<file path="config.mk">
export PLATFORM = ihp-sg13g2
export DESIGN_NAME = pulse_analyzer
export DESIGN_NICKNAME = d
export VERILOG_FILES = /design/src/rtl/synth_meas_pkg.sv /design/src/rtl/envelope_detector.sv /design/src/rtl/pulse_analyzer.sv
export SDC_FILE = /design/constraint.sdc
export NUM_CORES = 1
export LEC_CHECK = 0
export ABC_AREA = 1
export BUFFER_PORTS_ARGS = -buffer_cell sg13g2_buf_2
export CORE_MARGIN = 22
export CORE_UTILIZATION = 51
export CTS_BUF_LIST = sg13g2_buf_8 sg13g2_buf_16
export CTS_CLUSTER_DIAMETER = 200
export DETAILED_ROUTE_END_ITERATION = 10
export MAX_ROUTING_LAYER = Metal4
export PLACE_DENSITY = 0.72
export SLEW_MARGIN = 5
export SYNTH_ARGS = -nofsm -noshare
export SYNTH_HDL_FRONTEND = slang
export SYNTH_HIERARCHICAL = 1
export SYNTH_SLANG_ARGS = --single-unit
</file>
<file path="constraint.sdc">
create_clock -name i_clk -period 4.9 [get_ports i_clk]
set_clock_uncertainty 0.15 [all_clocks]
set_input_delay 1.225 -clock i_clk [delete_from_list [all_inputs] [get_ports i_clk]]
set_output_delay 1.225 -clock i_clk [all_outputs]
set_load 0.01 [all_outputs]
</file>
<file path="src/rtl/synth_meas_pkg.sv">
// Shared definitions for the synthesizer loopback measurement path.
package synth_meas_pkg;
  localparam logic [11:0] MIDSCALE  = 12'd2048;
  localparam int          CNT_W_DEF = 20;
  localparam int          ZC_W_DEF  = 16;

  typedef enum logic [1:0] {
    ST_IDLE,
    ST_WAIT,
    ST_PULSE,
    ST_REPORT
  } state_e;
endpackage

</file>
<file path="src/rtl/envelope_detector.sv">
// Input register plus amplitude-threshold and upward-midscale-crossing flags.
// All outputs describe the registered sample (one cycle behind the input).
module envelope_detector
  import synth_meas_pkg::*;
(
  input  logic        i_clk,
  input  logic        i_rst_n,
  input  logic        i_valid,
  input  logic [11:0] i_sample,
  input  logic [10:0] i_threshold,
  output logic        o_valid,
  output logic        o_active,
  output logic        o_sign,
  output logic        o_rise
);
  logic [11:0] r_sample;
  logic        r_valid;
  logic        r_prev_sign;
  logic        w_sign;
  logic [11:0] w_diff;
  logic [10:0] w_abs;

  always_ff @(posedge i_clk or negedge i_rst_n) begin
    if (!i_rst_n) begin
      r_sample    <= MIDSCALE;
      r_valid     <= 1'b0;
      r_prev_sign <= 1'b0;
    end else begin
      r_valid <= i_valid;
      if (i_valid) r_sample <= i_sample;
      if (r_valid) r_prev_sign <= w_sign;
    end
  end

  // Sample 0 is 2048 below midscale, which does not fit in 11 bits.
  always_comb begin
    w_sign = (r_sample >= MIDSCALE);
    w_diff = w_sign ? (r_sample - MIDSCALE) : (MIDSCALE - r_sample);
    w_abs  = w_diff[11] ? 11'h7FF : w_diff[10:0];
  end

  assign o_valid  = r_valid;
  assign o_sign   = w_sign;
  assign o_active = (w_abs > i_threshold);
  assign o_rise   = r_valid & w_sign & ~r_prev_sign;
endmodule

</file>
<file path="src/rtl/pulse_analyzer.sv">
// Pulse detector: measures width, start-to-start period and carrier cycles of
// each pulse in an armed burst and hands reports out on a valid/ready port.
module pulse_analyzer
  import synth_meas_pkg::*;
#(
  parameter int CNT_W   = CNT_W_DEF,
  parameter int ZC_W    = ZC_W_DEF,
  parameter int GAP_LEN = 16
) (
  input  logic             i_clk,
  input  logic             i_rst_n,
  input  logic             i_arm,
  input  logic [4:0]       i_num_of_imp,
  input  logic [10:0]      i_threshold,
  input  logic             i_sample_valid,
  input  logic [11:0]      i_sample_in,
  output logic             o_report_valid,
  input  logic             i_report_ready,
  output logic [CNT_W-1:0] o_meas_width,
  output logic [CNT_W-1:0] o_meas_period,
  output logic [ZC_W-1:0]  o_meas_cycles,
  output logic [4:0]       o_meas_index,
  output logic             o_busy,
  output logic             o_done,
  output logic             o_overrun
);
  function automatic logic [CNT_W-1:0] inc_c(input logic [CNT_W-1:0] x);
    return (&x) ? x : x + 1'b1;
  endfunction

  function automatic logic [ZC_W-1:0] inc_z(input logic [ZC_W-1:0] x);
    return (&x) ? x : x + 1'b1;
  endfunction

  logic w_v, w_act, w_sign, w_rise;

  envelope_detector u_env (
    .i_clk       (i_clk),
    .i_rst_n     (i_rst_n),
    .i_valid     (i_sample_valid),
    .i_sample    (i_sample_in),
    .i_threshold (i_threshold),
    .o_valid     (w_v),
    .o_active    (w_act),
    .o_sign      (w_sign),
    .o_rise      (w_rise)
  );

  state_e           r_state, w_state_n;
  logic [4:0]       r_num, r_idx;
  logic             r_first, r_in_pulse;
  logic [CNT_W-1:0] r_pcnt, r_per, r_width, r_len, r_gap;
  logic [ZC_W-1:0]  r_cyc;

  logic             w_start, w_track, w_done_pulse, w_accept, w_last;
  logic             w_load, w_ovr_set;
  logic [CNT_W-1:0] w_len_n, w_gap_n;
  logic [ZC_W-1:0]  w_cyc_n;

  // A pulse can begin in REPORT too; it is tracked in the background.
  always_comb begin
    w_start      = w_v & w_act &
                   ((r_state == ST_WAIT) | ((r_state == ST_REPORT) & ~r_in_pulse));
    w_track      = (r_state == ST_PULSE) | ((r_state == ST_REPORT) & r_in_pulse);
    w_len_n      = inc_c(r_len);
    w_gap_n      = inc_c(r_gap);
    w_cyc_n      = w_rise ? inc_z(r_cyc) : r_cyc;
    w_done_pulse = w_track & w_v & ~w_act & (w_gap_n == CNT_W'(GAP_LEN));
    w_accept     = o_report_valid & i_report_ready;
    w_last       = w_accept & (r_idx == (r_num - 5'd1));
    w_load       = ((r_state == ST_PULSE) & w_done_pulse) |
                   (w_accept & ~w_last & w_done_pulse);
    w_ovr_set    = (r_state == ST_REPORT) & ~w_accept & w_done_pulse;
  end

  always_comb begin
    w_state_n = r_state;
    unique case (r_state)
      ST_IDLE:   w_state_n = ST_IDLE;
      ST_WAIT:   if (w_start) w_state_n = ST_PULSE;
      ST_PULSE:  if (w_done_pulse) w_state_n = ST_REPORT;
      ST_REPORT: begin
        if (w_accept) begin
          if (w_last)                      w_state_n = ST_IDLE;
          else if (w_done_pulse)           w_state_n = ST_REPORT;
          else if (r_in_pulse || w_start)  w_state_n = ST_PULSE;
          else                             w_state_n = ST_WAIT;
        end
      end
      default:   w_state_n = ST_IDLE;
    endcase
    if (i_arm) w_state_n = ST_WAIT;
  end

  always_ff @(posedge i_clk or negedge i_rst_n) begin
    if (!i_rst_n) r_state <= ST_IDLE;
    else          r_state <= w_state_n;
  end

  always_ff @(posedge i_clk or negedge i_rst_n) begin
    if (!i_rst_n) begin
      r_num          <= '0;
      r_idx          <= '0;
      r_first        <= 1'b0;
      r_in_pulse     <= 1'b0;
      r_pcnt         <= '0;
      r_per          <= '0;
      r_width        <= '0;
      r_len          <= '0;
      r_gap          <= '0;
      r_cyc          <= '0;
      o_report_valid <= 1'b0;
      o_meas_width   <= '0;
      o_meas_period  <= '0;
      o_meas_cycles  <= '0;
      o_meas_index   <= '0;
      o_done         <= 1'b0;
      o_overrun      <= 1'b0;
    end else if (i_arm) begin
      r_num          <= i_num_of_imp;
      r_idx          <= '0;
      r_first        <= 1'b1;
      r_in_pulse     <= 1'b0;
      r_pcnt         <= '0;
      o_report_valid <= 1'b0;
      o_done         <= 1'b0;
      o_overrun      <= 1'b0;
    end else begin
      if ((r_state != ST_IDLE) && w_v)
        r_pcnt <= w_start ? CNT_W'(1) : inc_c(r_pcnt);

      if (w_start) begin
        r_per   <= r_first ? '0 : r_pcnt;
        r_first <= 1'b0;
        r_width <= CNT_W'(1);
        r_len   <= CNT_W'(1);
        r_cyc   <= '0;
        r_gap   <= '0;
      end else if (w_track && w_v) begin
        r_len <= w_len_n;
        r_cyc <= w_cyc_n;
        if (w_act) begin
          r_gap   <= '0;
          r_width <= w_len_n;
        end else begin
          r_gap <= w_gap_n;
        end
      end

      if ((r_state == ST_REPORT) && w_start && !w_accept) r_in_pulse <= 1'b1;
      else if (w_done_pulse || w_accept)                  r_in_pulse <= 1'b0;

      // Trailing quiet samples never move width, so r_width is final here.
      if (w_load) begin
        o_report_valid <= 1'b1;
        o_meas_width   <= r_width;
        o_meas_period  <= r_per;
        o_meas_cycles  <= w_cyc_n;
        o_meas_index   <= w_accept ? (r_idx + 5'd1) : r_idx;
      end else if (w_accept) begin
        o_report_valid <= 1'b0;
      end

      if (w_accept)  r_idx     <= r_idx + 5'd1;
      if (w_last)    o_done    <= 1'b1;
      if (w_ovr_set) o_overrun <= 1'b1;
    end
  end

  assign o_busy = (r_state != ST_IDLE);
endmodule

</file>
After elaboration in Yosys (flattened, before gate mapping)
Index checks and enable logic that the tools add are counted.
{"block": "word_totals", "reg_bits": 208, "input_bits": 33, "output_inout_bits": 65}
{"block": "op_classes", "n_addsub": 8, "magnitude_cmp": 2, "n_eq_ne": 9, "mux": 43, "n_bitwise": 25, "reduce_logical": 27}
{"op": "20-bit two-way mux", "n": 15}
{"op": "16-bit two-way mux", "n": 4}
{"op": "20-bit by 1-bit adder with 20-bit output (second input constant)", "n": 3}
{"op": "20-bit AND reduction", "n": 3}
{"op": "20-bit by 5-bit equality test with 1-bit output (second input constant)", "n": 1}
{"op": "16-bit by 1-bit adder with 16-bit output (second input constant)", "n": 1}
{"op": "1-bit AND", "n": 16}
{"op": "16-bit AND reduction", "n": 1}
{"op": "2-bit two-way mux", "n": 7}
{"op": "2-bit nonzero test", "n": 7}
{"op": "12-bit >= comparator (second input constant)", "n": 1}
{"op": "1-bit two-way mux", "n": 12}
{"op": "12-bit two-way mux", "n": 1}
{"op": "3-bit inequality test (second input constant)", "n": 4}
{"op": "12-bit subtractor (first input constant)", "n": 1}
{"op": "12-bit subtractor (second input constant)", "n": 1}
{"op": "11-bit > comparator", "n": 1}
{"op": "11-bit two-way mux", "n": 1}
{"op": "5-bit two-way mux", "n": 2}
{"op": "2-bit one-hot mux with 4 select lines", "n": 1}
{"op": "2-bit AND reduction", "n": 4}
{"op": "1-bit inverter", "n": 6}
{"op": "3-bit AND reduction", "n": 2}
{"op": "3-bit nonzero test", "n": 2}
{"op": "10 further kinds", "n": 17}

Logic depth before layout (Yosys ltp)
Gate-level depths: netlist of run 1.
{"block": "logic_depth", "depth_word": 13, "depth_mapped": 30, "depth_no_buf": 27}

By module
The synthesis of run 1 kept the hierarchy.
{"mod": "pulse_analyzer", "n_inst": 1, "cells_each": 1071, "area_per_inst_um2": 16817.5, "seq_area_each_um2": 9503.8}
{"mod": "envelope_detector", "n_inst": 1, "cells_each": 170, "area_per_inst_um2": 1999.4, "seq_area_each_um2": 685.8}

Least setup slack after synthesis of run 1
No wires, ideal clock.
{"block": "synth_timing", "path_type": "in2reg", "startpoint": "input i_threshold[5]", "endpoint": "register r_width[2]", "setup_time_ps": 130, "arrival_time_ps": 3041, "setup_slack_ps": 1579, "stages": 24, "cell_sequence": "inv_1 nand3_1 nand2_1 nand2_1 nor2_2 nand2_1 nand2_1 nand2_1 nand2_1 nand2_2 a21oi_2 inv_1 nor3_1 nand2_1 nor2_1 inv_1 nand2_1 inv_1 nor2_1 nand2_1 inv_1 buf_1 nand2_1 o21ai_1"}
{"block": "synth_via", "elab_chain_len": 5, "word_cells_on_any_way": 7, "classes_between": "1 x order compare; 1 x mux; 2 x bitwise; 3 x reduce/logical"}
{"element": "start: declaration", "line_no": "pulse_analyzer.sv:14", "rtl": "input logic [10:0] i_threshold,"}
{"element": "11-bit > comparator *", "line_no": "envelope_detector.sv:44", "rtl": "assign o_active = (w_abs > i_threshold);"}
{"element": "named net w_act", "line_no": "pulse_analyzer.sv:35", "rtl": "logic w_v, w_act, w_sign, w_rise;"}
{"element": "1-bit AND (2 in a row)", "line_no": "pulse_analyzer.sv:62", "rtl": "w_start = w_v & w_act &"}
{"element": "2-bit nonzero test (no source line)"}
{"element": "3-bit AND reduction (no source line)"}
{"element": "end signal: assignment", "line_no": "pulse_analyzer.sv:144", "rtl": "r_width <= w_len_n;"}
{"element": "end: declaration", "line_no": "pulse_analyzer.sv:52", "rtl": "logic [CNT_W-1:0] r_pcnt, r_per, r_width, r_len, r_gap;"}
Mark *: on every way through the listed nets, which the timed path passes. The rest lies on a longest branch.
A chain may end at the register's enable or synchronous reset.

Worst setup path after layout of run 1
{"block": "layout_timing", "startpoint": "register u_env.r_sample[0]", "endpoint": "register r_gap[15]"}
{"block": "layout_via", "elab_chain_len": 8, "word_cells_on_any_way": 13, "classes_between": "2 x add/sub; 2 x order compare; 5 x mux; 2 x bitwise; 2 x reduce/logical"}
{"element": "start: declaration", "line_no": "envelope_detector.sv:16", "rtl": "logic [11:0] r_sample;"}
{"element": "start signal: assignment", "line_no": "envelope_detector.sv:30", "rtl": "if (i_valid) r_sample <= i_sample;"}
{"element": "12-bit subtractor or 12-bit >= comparator (tied branches)", "line_no": "envelope_detector.sv:38, envelope_detector.sv:37"}
{"element": "12-bit two-way mux *", "line_no": "envelope_detector.sv:38", "rtl": "w_diff = w_sign ? (r_sample - MIDSCALE) : (MIDSCALE - r_sample);"}
{"element": "11-bit two-way mux *", "line_no": "envelope_detector.sv:39", "rtl": "w_abs = w_diff[11] ? 11'h7FF : w_diff[10:0];"}
{"element": "11-bit > comparator *", "line_no": "envelope_detector.sv:44"}
{"element": "named net w_act", "line_no": "pulse_analyzer.sv:35"}
{"element": "1-bit AND (2 in a row)", "line_no": "pulse_analyzer.sv:62"}
{"element": "2-bit nonzero test (no source line)"}
{"element": "2-bit AND reduction (no source line)"}
{"element": "end signal: assignment", "line_no": "pulse_analyzer.sv:146", "rtl": "r_gap <= w_gap_n;"}
{"element": "end: declaration", "line_no": "pulse_analyzer.sv:52"}
Mark *: on every way through the listed nets, which the timed path passes. The rest lies on a longest branch. The select of a mux whose other input is x is not followed.

==> out/results.txt, run 1 <==
status: completed
Top cell by count, worst path: nand2_1
Worst Reg2Reg Path Length in Cells: 28
tap cells: 0
die area: 55740 µm²
Leakage: 1.074 µW
Relative slew margins: 83.94%
Root Driver: buf_8
DRC violations left: 0
vias per cell: 5.931
vias in the first global route: 8528
register area share after synthesis: 54.15%
Max Cap Violations: 0
Num Clock Sinks: 208
cell with the most instances after synthesis: nand2_1
Top FF cell, synth: dfrbpq_1
yosys warns: 4
die width: 236.1 µm
Max Clk Rate: 248.9 MHz
final worst path period share: 82.01%
fin cells: 1412
Final Hold Fails: 0
CP Class: flip-flop to flip-flop
first-pass GRT wire length: 51.80 mm
ANT nets after route: 0
slack of the worst reg-to-reg path: 0.88 ns
RR Startpoint: u_env/r_sample[0]
Placed Instances: 1379
max-fanout violation count: 0
switching power: 923.5 µW
list of most frequent post-synthesis cells: nand2_1, o21ai_1, dfrbpq_1
Worst R2R End: r_gap[15]
# hold bufs at CTS: 0
CTS Buffer Depth: 3
Crit. End Element: flip-flop
WP buf/inv: 6
Syn Nets: 1274
Final TNS setup: 0 ns
slack of the critical path: 0.8817 ns
Sw Ratio: 19.73%
Slowest-stage cell, CP: nand4_1
Hold Crit Depth: 2
Routed WL per cell: 22.41 µm
Post-Synthesis Cells: 1241
clock power share: 29.3%
CP arrival: 4.04 ns
internal power: 3756 µW
Setup WS pre-CTS: 0.8237 ns
area share of the largest cell type after synthesis: 54.15%
top post-synthesis cells by area: dfrbpq_1, nand2_1, o21ai_1, inv_1, nor2_1
RSZ-0062 raised after global routing: no
buffer count from post-CTS setup fixing: 0
Hold Startpoint: o_meas_width[9]
Core Area: 36290 µm²
power density cells: 221.8 nW/µm²
CP Max Fanout: 8
minimum clock period: 4.018 ns
number of synthesized register bits: 208
Cell Rows: 50
Max IR drop VDD: 3.072 mV
initial core utilization: 51.85%
Hold EP: o_meas_width[9]
Min Hold Slack: 0.1337 ns
share of post-route cells with drive strength above 1: 12.46%
# diodes: 0
Gate power share: 11.9%
leading area contributor after synthesis: dfrbpq_1
worst-skew pair later-pin latency: 0.30 ns
Mapped Area: 18820 µm²
CTS Buf Count: 31
1st-iter DRT viols: 412
Crit path required time: 4.92 ns
Slew Limit Fails: 0
die height: 236.1 µm
fin nets: 1445
final WL: 31.65 mm
Port Buffers: 97
IO Pins: 98
Fillers: 1886
Reg power frac: 58.7%
CP top delay family: simple AND/OR/NAND/NOR gates
routed vias: 8375
# setup viols final: 0
startpoint types: flip-flop
H-tree depth: 2
initial antenna violation count: 0
post-CTS resize count: 0
grt total ovfl: 0
worst-margin pin slew: 0.4027 ns
critical path's largest stage delay: 0.34 ns
Syn Area/Cell: 15.16 µm²
HP Class: flip-flop to flip-flop
Area growth syn-to-layout: 12.14%
Worst-path clk slew: 0.03 ns
Yosys cell types: 33
dpl hpwl: 24.57 mm
Pre-antenna DRT Iters: 5
placer congestion estimate: 0.6229
CTS tree: done
Total GRT Usage: 10.55%
largest net degree at the start of global routing: 9
-- flip-flops by register name (all words and copies together), names as in the netlist, 12 cells and up --
name,cells
r_pcnt,20
o_meas_period,20
u_env/r_sample,12
o_meas_cycles,16
r_width,20
r_cyc,16
r_per,20
r_gap,20
r_len,20
o_meas_width,20
-- power by group through the flow --
stage / logic (µW) / registers (µW) / clock network [µW]
floorplan: 416 / 2740 / 0
global placement: 540 / 2760 / 0
detailed placement: 557 / 2770 / 0
CTS: 560 / 2750 / 1390
global route: 637 / 2770 / 1450
finish: 558 / 2750 / 1370
-- through the flow --
step	utilization, %	cell area (µm²)	power [µW]
floorplan	-	18820	3156
global placement	54.33	19710	3303
detailed placement	54.33	19710	3324
CTS	58.15	21100	4701
global route	58.15	21100	4859
finish	58.15	21100	4680
-- logic make-up (layout without fill, tap and decap cells) --
kind of cell | Yosys count | in the layout | share of synthesized area [%]
AO/OA/AOI/OAI | 273 | 273 | 13.36
XOR/XNOR | 31 | 31 | 2.391
buffers and inverters | 239 | 410 | 8.890
flip-flops | 208 | 208 | 54.15
multiplexers | 3 | 3 | 0.2893
AND/OR/NAND/NOR | 487 | 487 | 20.91
-- worst max-delay path by stage --
stage	cells past startpoint	slack [ns]	from	to
2_1_floorplan	24	1.58	i_threshold[5]	r_width[2]
3_3_place_gp	24	0.96	i_threshold[5]	r_gap[13]
3_5_place_dp	24	0.82	i_threshold[5]	r_gap[15]
4_1_cts	28	0.91	u_env/r_sample[0]	r_gap[15]
5_1_grt	28	0.37	u_env/r_sample[0]	r_gap[13]
6_report	28	0.88	u_env/r_sample[0]	r_gap[15]
-- routing by layer --
layer / vias up / GRT usage [%] / wire length (µm)
Metal5: - / - / 0
Metal4: 0 / 0.1672 / 839
Metal3: 179 / 11.83 / 13790
Metal2: 3732 / 19.30 / 17020
Metal1: 4464 / - / -
-- final cells by class --
type / count / area [µm²] / share of cell area, %
Timing Repair Buffer: 187 / 1533 / 7.266
Inverter: 190 / 1036 / 4.910
Sequential cell: 208 / 10190 / 48.29
Clock buffer: 33 / 1388 / 6.578
Multi-Input combinational cell: 794 / 6955 / 32.96
-- worst min-delay path: stages, from the launching register on --
cell,delay [ns]
dfrbpq_1,0.17
nand2_1,0.04
o21ai_1,0.04
-- cells in the final DEF (no fill, tap or decap), drive strengths merged, types with 17 or more instances in the layout --
cell type / n
inv: 190
o21ai: 213
nand3: 21
buf: 220
nand4: 17
dfrbpq: 208
a21oi: 49
nor2: 113
xnor2: 29
nand2: 292
nor3: 23
Power figures use the tool's default switching activity.
==> inputs of run 2 (changes only) <==
- clock period: 4.9 -> 4.2 ns (I/O delays scaled with it)
==> out/results.txt, run 2 (synthesized netlist as in run 1, its figures left out) <==
Worst-path clk slew: 0.03 ns
HP Class: flip-flop to flip-flop
initial antenna violation count: 0
fin cells: 1418
1st-iter DRT viols: 380
area of placed instances: 19770 µm²
Total GRT Usage: 10.49%
worst-margin pin slew: 0.4192 ns
Top cell by count, worst path: nand2_1
max-fanout violation count: 0
Placed Instances: 1385
Routed WL per cell: 22.40 µm
Root Driver: buf_8
CP arrival: 3.64 ns
post-CTS resize count: 0
Gate power share: 12.0%
final WL: 31.77 mm
RR Startpoint: u_env/r_sample[0]
RSZ-0062 raised after global routing: no
clock power share: 29.3%
CTS Buf Count: 31
fin nets: 1451
Crit path required time: 4.22 ns
Worst Reg2Reg Path Length in Cells: 28
tap cells: 0
initial core utilization: 51.85%
IO Pins: 98
CTS Buffer Depth: 3
critical path's largest stage delay: 0.22 ns
Max IR drop VDD: 6.300 mV
first-pass GRT wire length: 51.51 mm
Cell Rows: 50
worst-skew pair later-pin latency: 0.30 ns
total power: 5465 µW
placer congestion estimate: 0.6196
most frequent cells in the layout: nand2_1, o21ai_1, dfrbpq_1
slack of the worst reg-to-reg path: 0.58 ns
CP Class: flip-flop to flip-flop
Slew Limit Fails: 0
Leakage: 1.059 µW
internal power: 4383 µW
Area growth syn-to-layout: 12.44%
Core Area: 36290 µm²
post-route cell area: 21160 µm²
# hold bufs at CTS: 0
DRC violations left: 0
Slowest-stage cell, CP: nand4_1
die height: 236.1 µm
CP Max Fanout: 8
Worst R2R End: r_width[3]
vias per cell: 5.821
Num Clock Sinks: 208
die width: 236.1 µm
Final Hold Fails: 0
Max Cap Violations: 0
# diodes: 0
startpoint types: flip-flop
vias in the first global route: 8535
end point of the critical path: r_width[3]
Critical Path Start: u_env/r_sample[0]
Final TNS setup: 0 ns
die area: 55740 µm²
CTS tree: done
final worst path period share: 86.23%
H-tree depth: 2
status: completed
dpl hpwl: 24.68 mm
largest net degree at the start of global routing: 9
Port Buffers: 97
commonest non-fill, non-tap cell in the layout: nand2_1
minimum clock period: 3.622 ns
Max Clk Rate: 276.1 MHz
Reg power frac: 58.7%
Relative slew margins: 83.28%
power density cells: 258.3 nW/µm²
switching power: 1081 µW
Sw Ratio: 19.78%
ANT nets after route: 0
share of post-route cells with drive strength above 1: 12.62%
grt total ovfl: 0
routed vias: 8254
Pre-antenna DRT Iters: 5
buffer count from post-CTS setup fixing: 0
# setup viols final: 0
Crit. End Element: flip-flop
Min Hold Slack: 0.1350 ns
-- run 2: power by group through the flow --
| stage | Sequential (µW) | Clock (µW) | Combinational, µW |
|---|---|---|---|
| after global placement | 3230 | 0 | 637 |
| after detailed placement | 3230 | 0 | 653 |
| after global routing | 3230 | 1690 | 744 |
| final | 3210 | 1600 | 654 |
| after floorplan | 3200 | 0 | 486 |
| after CTS | 3210 | 1620 | 655 |
-- run 2: layout make-up --
| type | instances | area, µm² |
|---|---|---|
| repair buffers | 193 | 1586 |
| multi-input cells | 794 | 6958 |
| flip-flops and latches | 208 | 10190 |
| fillers | 1950 | 15130 |
| clock buffers | 33 | 1388 |
| inverters | 190 | 1036 |
-- run 2: layer usage --
| layer | track usage [%] | part of all wire, % | routed length (µm) | up-vias |
|---|---|---|---|---|
| Metal1 | - | - | - | 4479 |
| Metal2 | 19.36 | 54 | 17240 | 3632 |
| Metal3 | 11.67 | 43 | 13670 | 143 |
| Metal4 | 0.09553 | 2.7 | 855 | 0 |
| Metal5 | - | 0 | 0 | - |
-- run 2: through the flow --
| step | worst slack, ns | utilization [%] |
|---|---|---|
| final | 0.5782 | 58.30 |
| after global routing | 0.1074 | 58.30 |
| after CTS | 0.5298 | 58.29 |
| after detailed placement | 0.3513 | 54.47 |
| after global placement | 0.5193 | 54.47 |
| after floorplan | 1.054 | - |
-- run 2: how the worst min path moves through the flow --
stage,startpoint,endpoint,slack [ns],cells after the start
after floorplan,r_cyc[1],r_cyc[1],0.12,2
after global placement,o_meas_cycles[10],o_meas_cycles[10],0.13,2
after detailed placement,o_meas_cycles[4],o_meas_cycles[4],0.13,2
after CTS,o_meas_cycles[4],o_meas_cycles[4],0.14,2
after global routing,r_per[0],r_per[0],0.15,2
final,o_meas_cycles[7],o_meas_cycles[7],0.13,2
-- run 2: critical path, delay by kind of cell (launching register included) --
family                 cells  cell delay (ns)
AO/OA/AOI/OAI              2             0.19
buffers and inverters      7             1.03
AND/OR/NAND/NOR           19             1.96
flip-flops                 1             0.19
==> inputs of run 3 (changes only) <==
==> constraint.sdc (replaced) <==
create_clock -name i_clk -period 4.2 [get_ports i_clk]
set_clock_uncertainty 0.15 [all_clocks]
set_input_delay 0.21 -clock i_clk [delete_from_list [all_inputs] [get_ports i_clk]]
set_output_delay 0.21 -clock i_clk [all_outputs]
set_load 0.01 [all_outputs]
==> out/results.txt, run 3 (synthesized netlist as in run 1, its figures left out) <==
worst-skew pair later-pin latency: 0.30 ns
Gate power share: 12.3%
switching power: 1091 µW
Placed Instances: 1379
CP Class: flip-flop to flip-flop
IO Pins: 98
CTS Buf Count: 31
Pre-antenna DRT Iters: 4
Hold Startpoint: i_arm
vias in the first global route: 8508
Worst Reg2Reg Path Length in Cells: 31
initial core utilization: 51.85%
Slew Limit Fails: 0
first-pass GRT wire length: 51.78 mm
Top cell by count, worst path: nand2_1
# diodes: 0
critical path's largest stage delay: 0.21 ns
end point of the critical path: r_width[2]
HP Class: input port to flip-flop
Num Clock Sinks: 208
vias per cell: 5.893
Slowest-stage cell, CP: buf_1
Relative slew margins: 74.93%
commonest non-fill, non-tap cell in the layout: nand2_1
RR Startpoint: u_env/r_sample[0]
Port Buffers: 97
Sw Ratio: 19.89%
startpoint types: flip-flop
Routed WL per cell: 22.31 µm
tap cells: 0
die area: 55740 µm²
routed vias: 8451
slack of the worst reg-to-reg path: 0.56 ns
Final TNS setup: 0 ns
CP Max Fanout: 8
CTS Buffer Depth: 3
RSZ-0062 raised after global routing: no
DRC violations left: 0
max-fanout violation count: 0
fin nets: 1467
die width: 236.1 µm
most frequent cells in the layout: nand2_1, o21ai_1, dfrbpq_1
Core Area: 36290 µm²
Leakage: 1.058 µW
dpl hpwl: 24.31 mm
Min Hold Slack: 0.07112 ns
minimum clock period: 3.637 ns
largest net degree at the start of global routing: 9
share of post-route cells with drive strength above 1: 12.48%
Max Cap Violations: 0
area of placed instances: 19720 µm²
worst-margin pin slew: 0.6286 ns
power density cells: 255.7 nW/µm²
Worst R2R End: r_width[2]
Max Clk Rate: 275.0 MHz
internal power: 4392 µW
ANT nets after route: 0
grt total ovfl: 0
fin cells: 1434
initial antenna violation count: 0
final worst path period share: 86.59%
status: completed
H-tree depth: 2
Max IR drop VDD: 4.115 mV
Cell Rows: 50
Final Hold Fails: 0
Critical Path Start: u_env/r_sample[0]
Crit path required time: 4.22 ns
CP arrival: 3.65 ns
final WL: 32.00 mm
1st-iter DRT viols: 377
Root Driver: buf_8
Total GRT Usage: 10.54%
# setup viols final: 0
Crit. End Element: flip-flop
Worst-path clk slew: 0.03 ns
post-route cell area: 21440 µm²
die height: 236.1 µm
Reg power frac: 58.5%
clock power share: 29.2%
CTS tree: done
Area growth syn-to-layout: 13.94%
placer congestion estimate: 0.6173
-- run 3: timing repair --
| action | CTS | global route |
|---|---|---|
| setup endpoints to repair | 0 | 28 |
| setup buffers | 0 | 3 |
| gates resized for setup | 0 | 1 |
| hold buffers | 19 | 0 |
| endpoints found under the hold margin | 20 | 0 |
-- run 3: worst max-delay path, delay by kind of cell, from the launching register on --
kind                   cells  cell delay (ns)
AO/OA/AOI/OAI              2             0.13
flip-flops                 1             0.19
AND/OR/NAND/NOR           21             2.06
buffers and inverters      8             0.97
-- run 3: layout make-up --
class	count	area, µm²
Multi-Input combinational cell	794	6958
Fill cell	1879	14850
Timing Repair Buffer	209	1869
Sequential cell	208	10190
Clock buffer	33	1388
Inverter	190	1036
-- run 3: routing by layer --
layer | global-route usage (%) | wire length [µm]
Metal4 | 0.01592 | 627
Metal3 | 11.84 | 13970
Metal2 | 19.41 | 17400
Metal5 | - | 0
-- run 3: worst min-delay path by stage --
stage,end,cells past startpoint
2_1_floorplan,u_env/o_valid,0
3_3_place_gp,o_meas_width[5],2
3_5_place_dp,o_meas_cycles[2],2
4_1_cts,r_state[1],4
5_1_grt,r_state[1],4
6_report,r_state[1],4
-- run 3: power groups by stage --
stage,clock network (µW),logic [µW],registers (µW)
finish,1600,672,3210
global route,1690,763,3230
CTS,1630,670,3210
detailed placement,0,652,3230
global placement,0,639,3230
floorplan,0,486,3200
-- run 3: through the flow --
stage	util [%]	total power (µW)	setup slack, ns
2_1_floorplan	-	3682	1.321
3_3_place_gp	54.33	3864	0.5000
3_5_place_dp	54.33	3881	0.3228
4_1_cts	59.01	5505	0.2923
5_1_grt	59.09	5687	0.05124
6_report	59.09	5483	0.5633
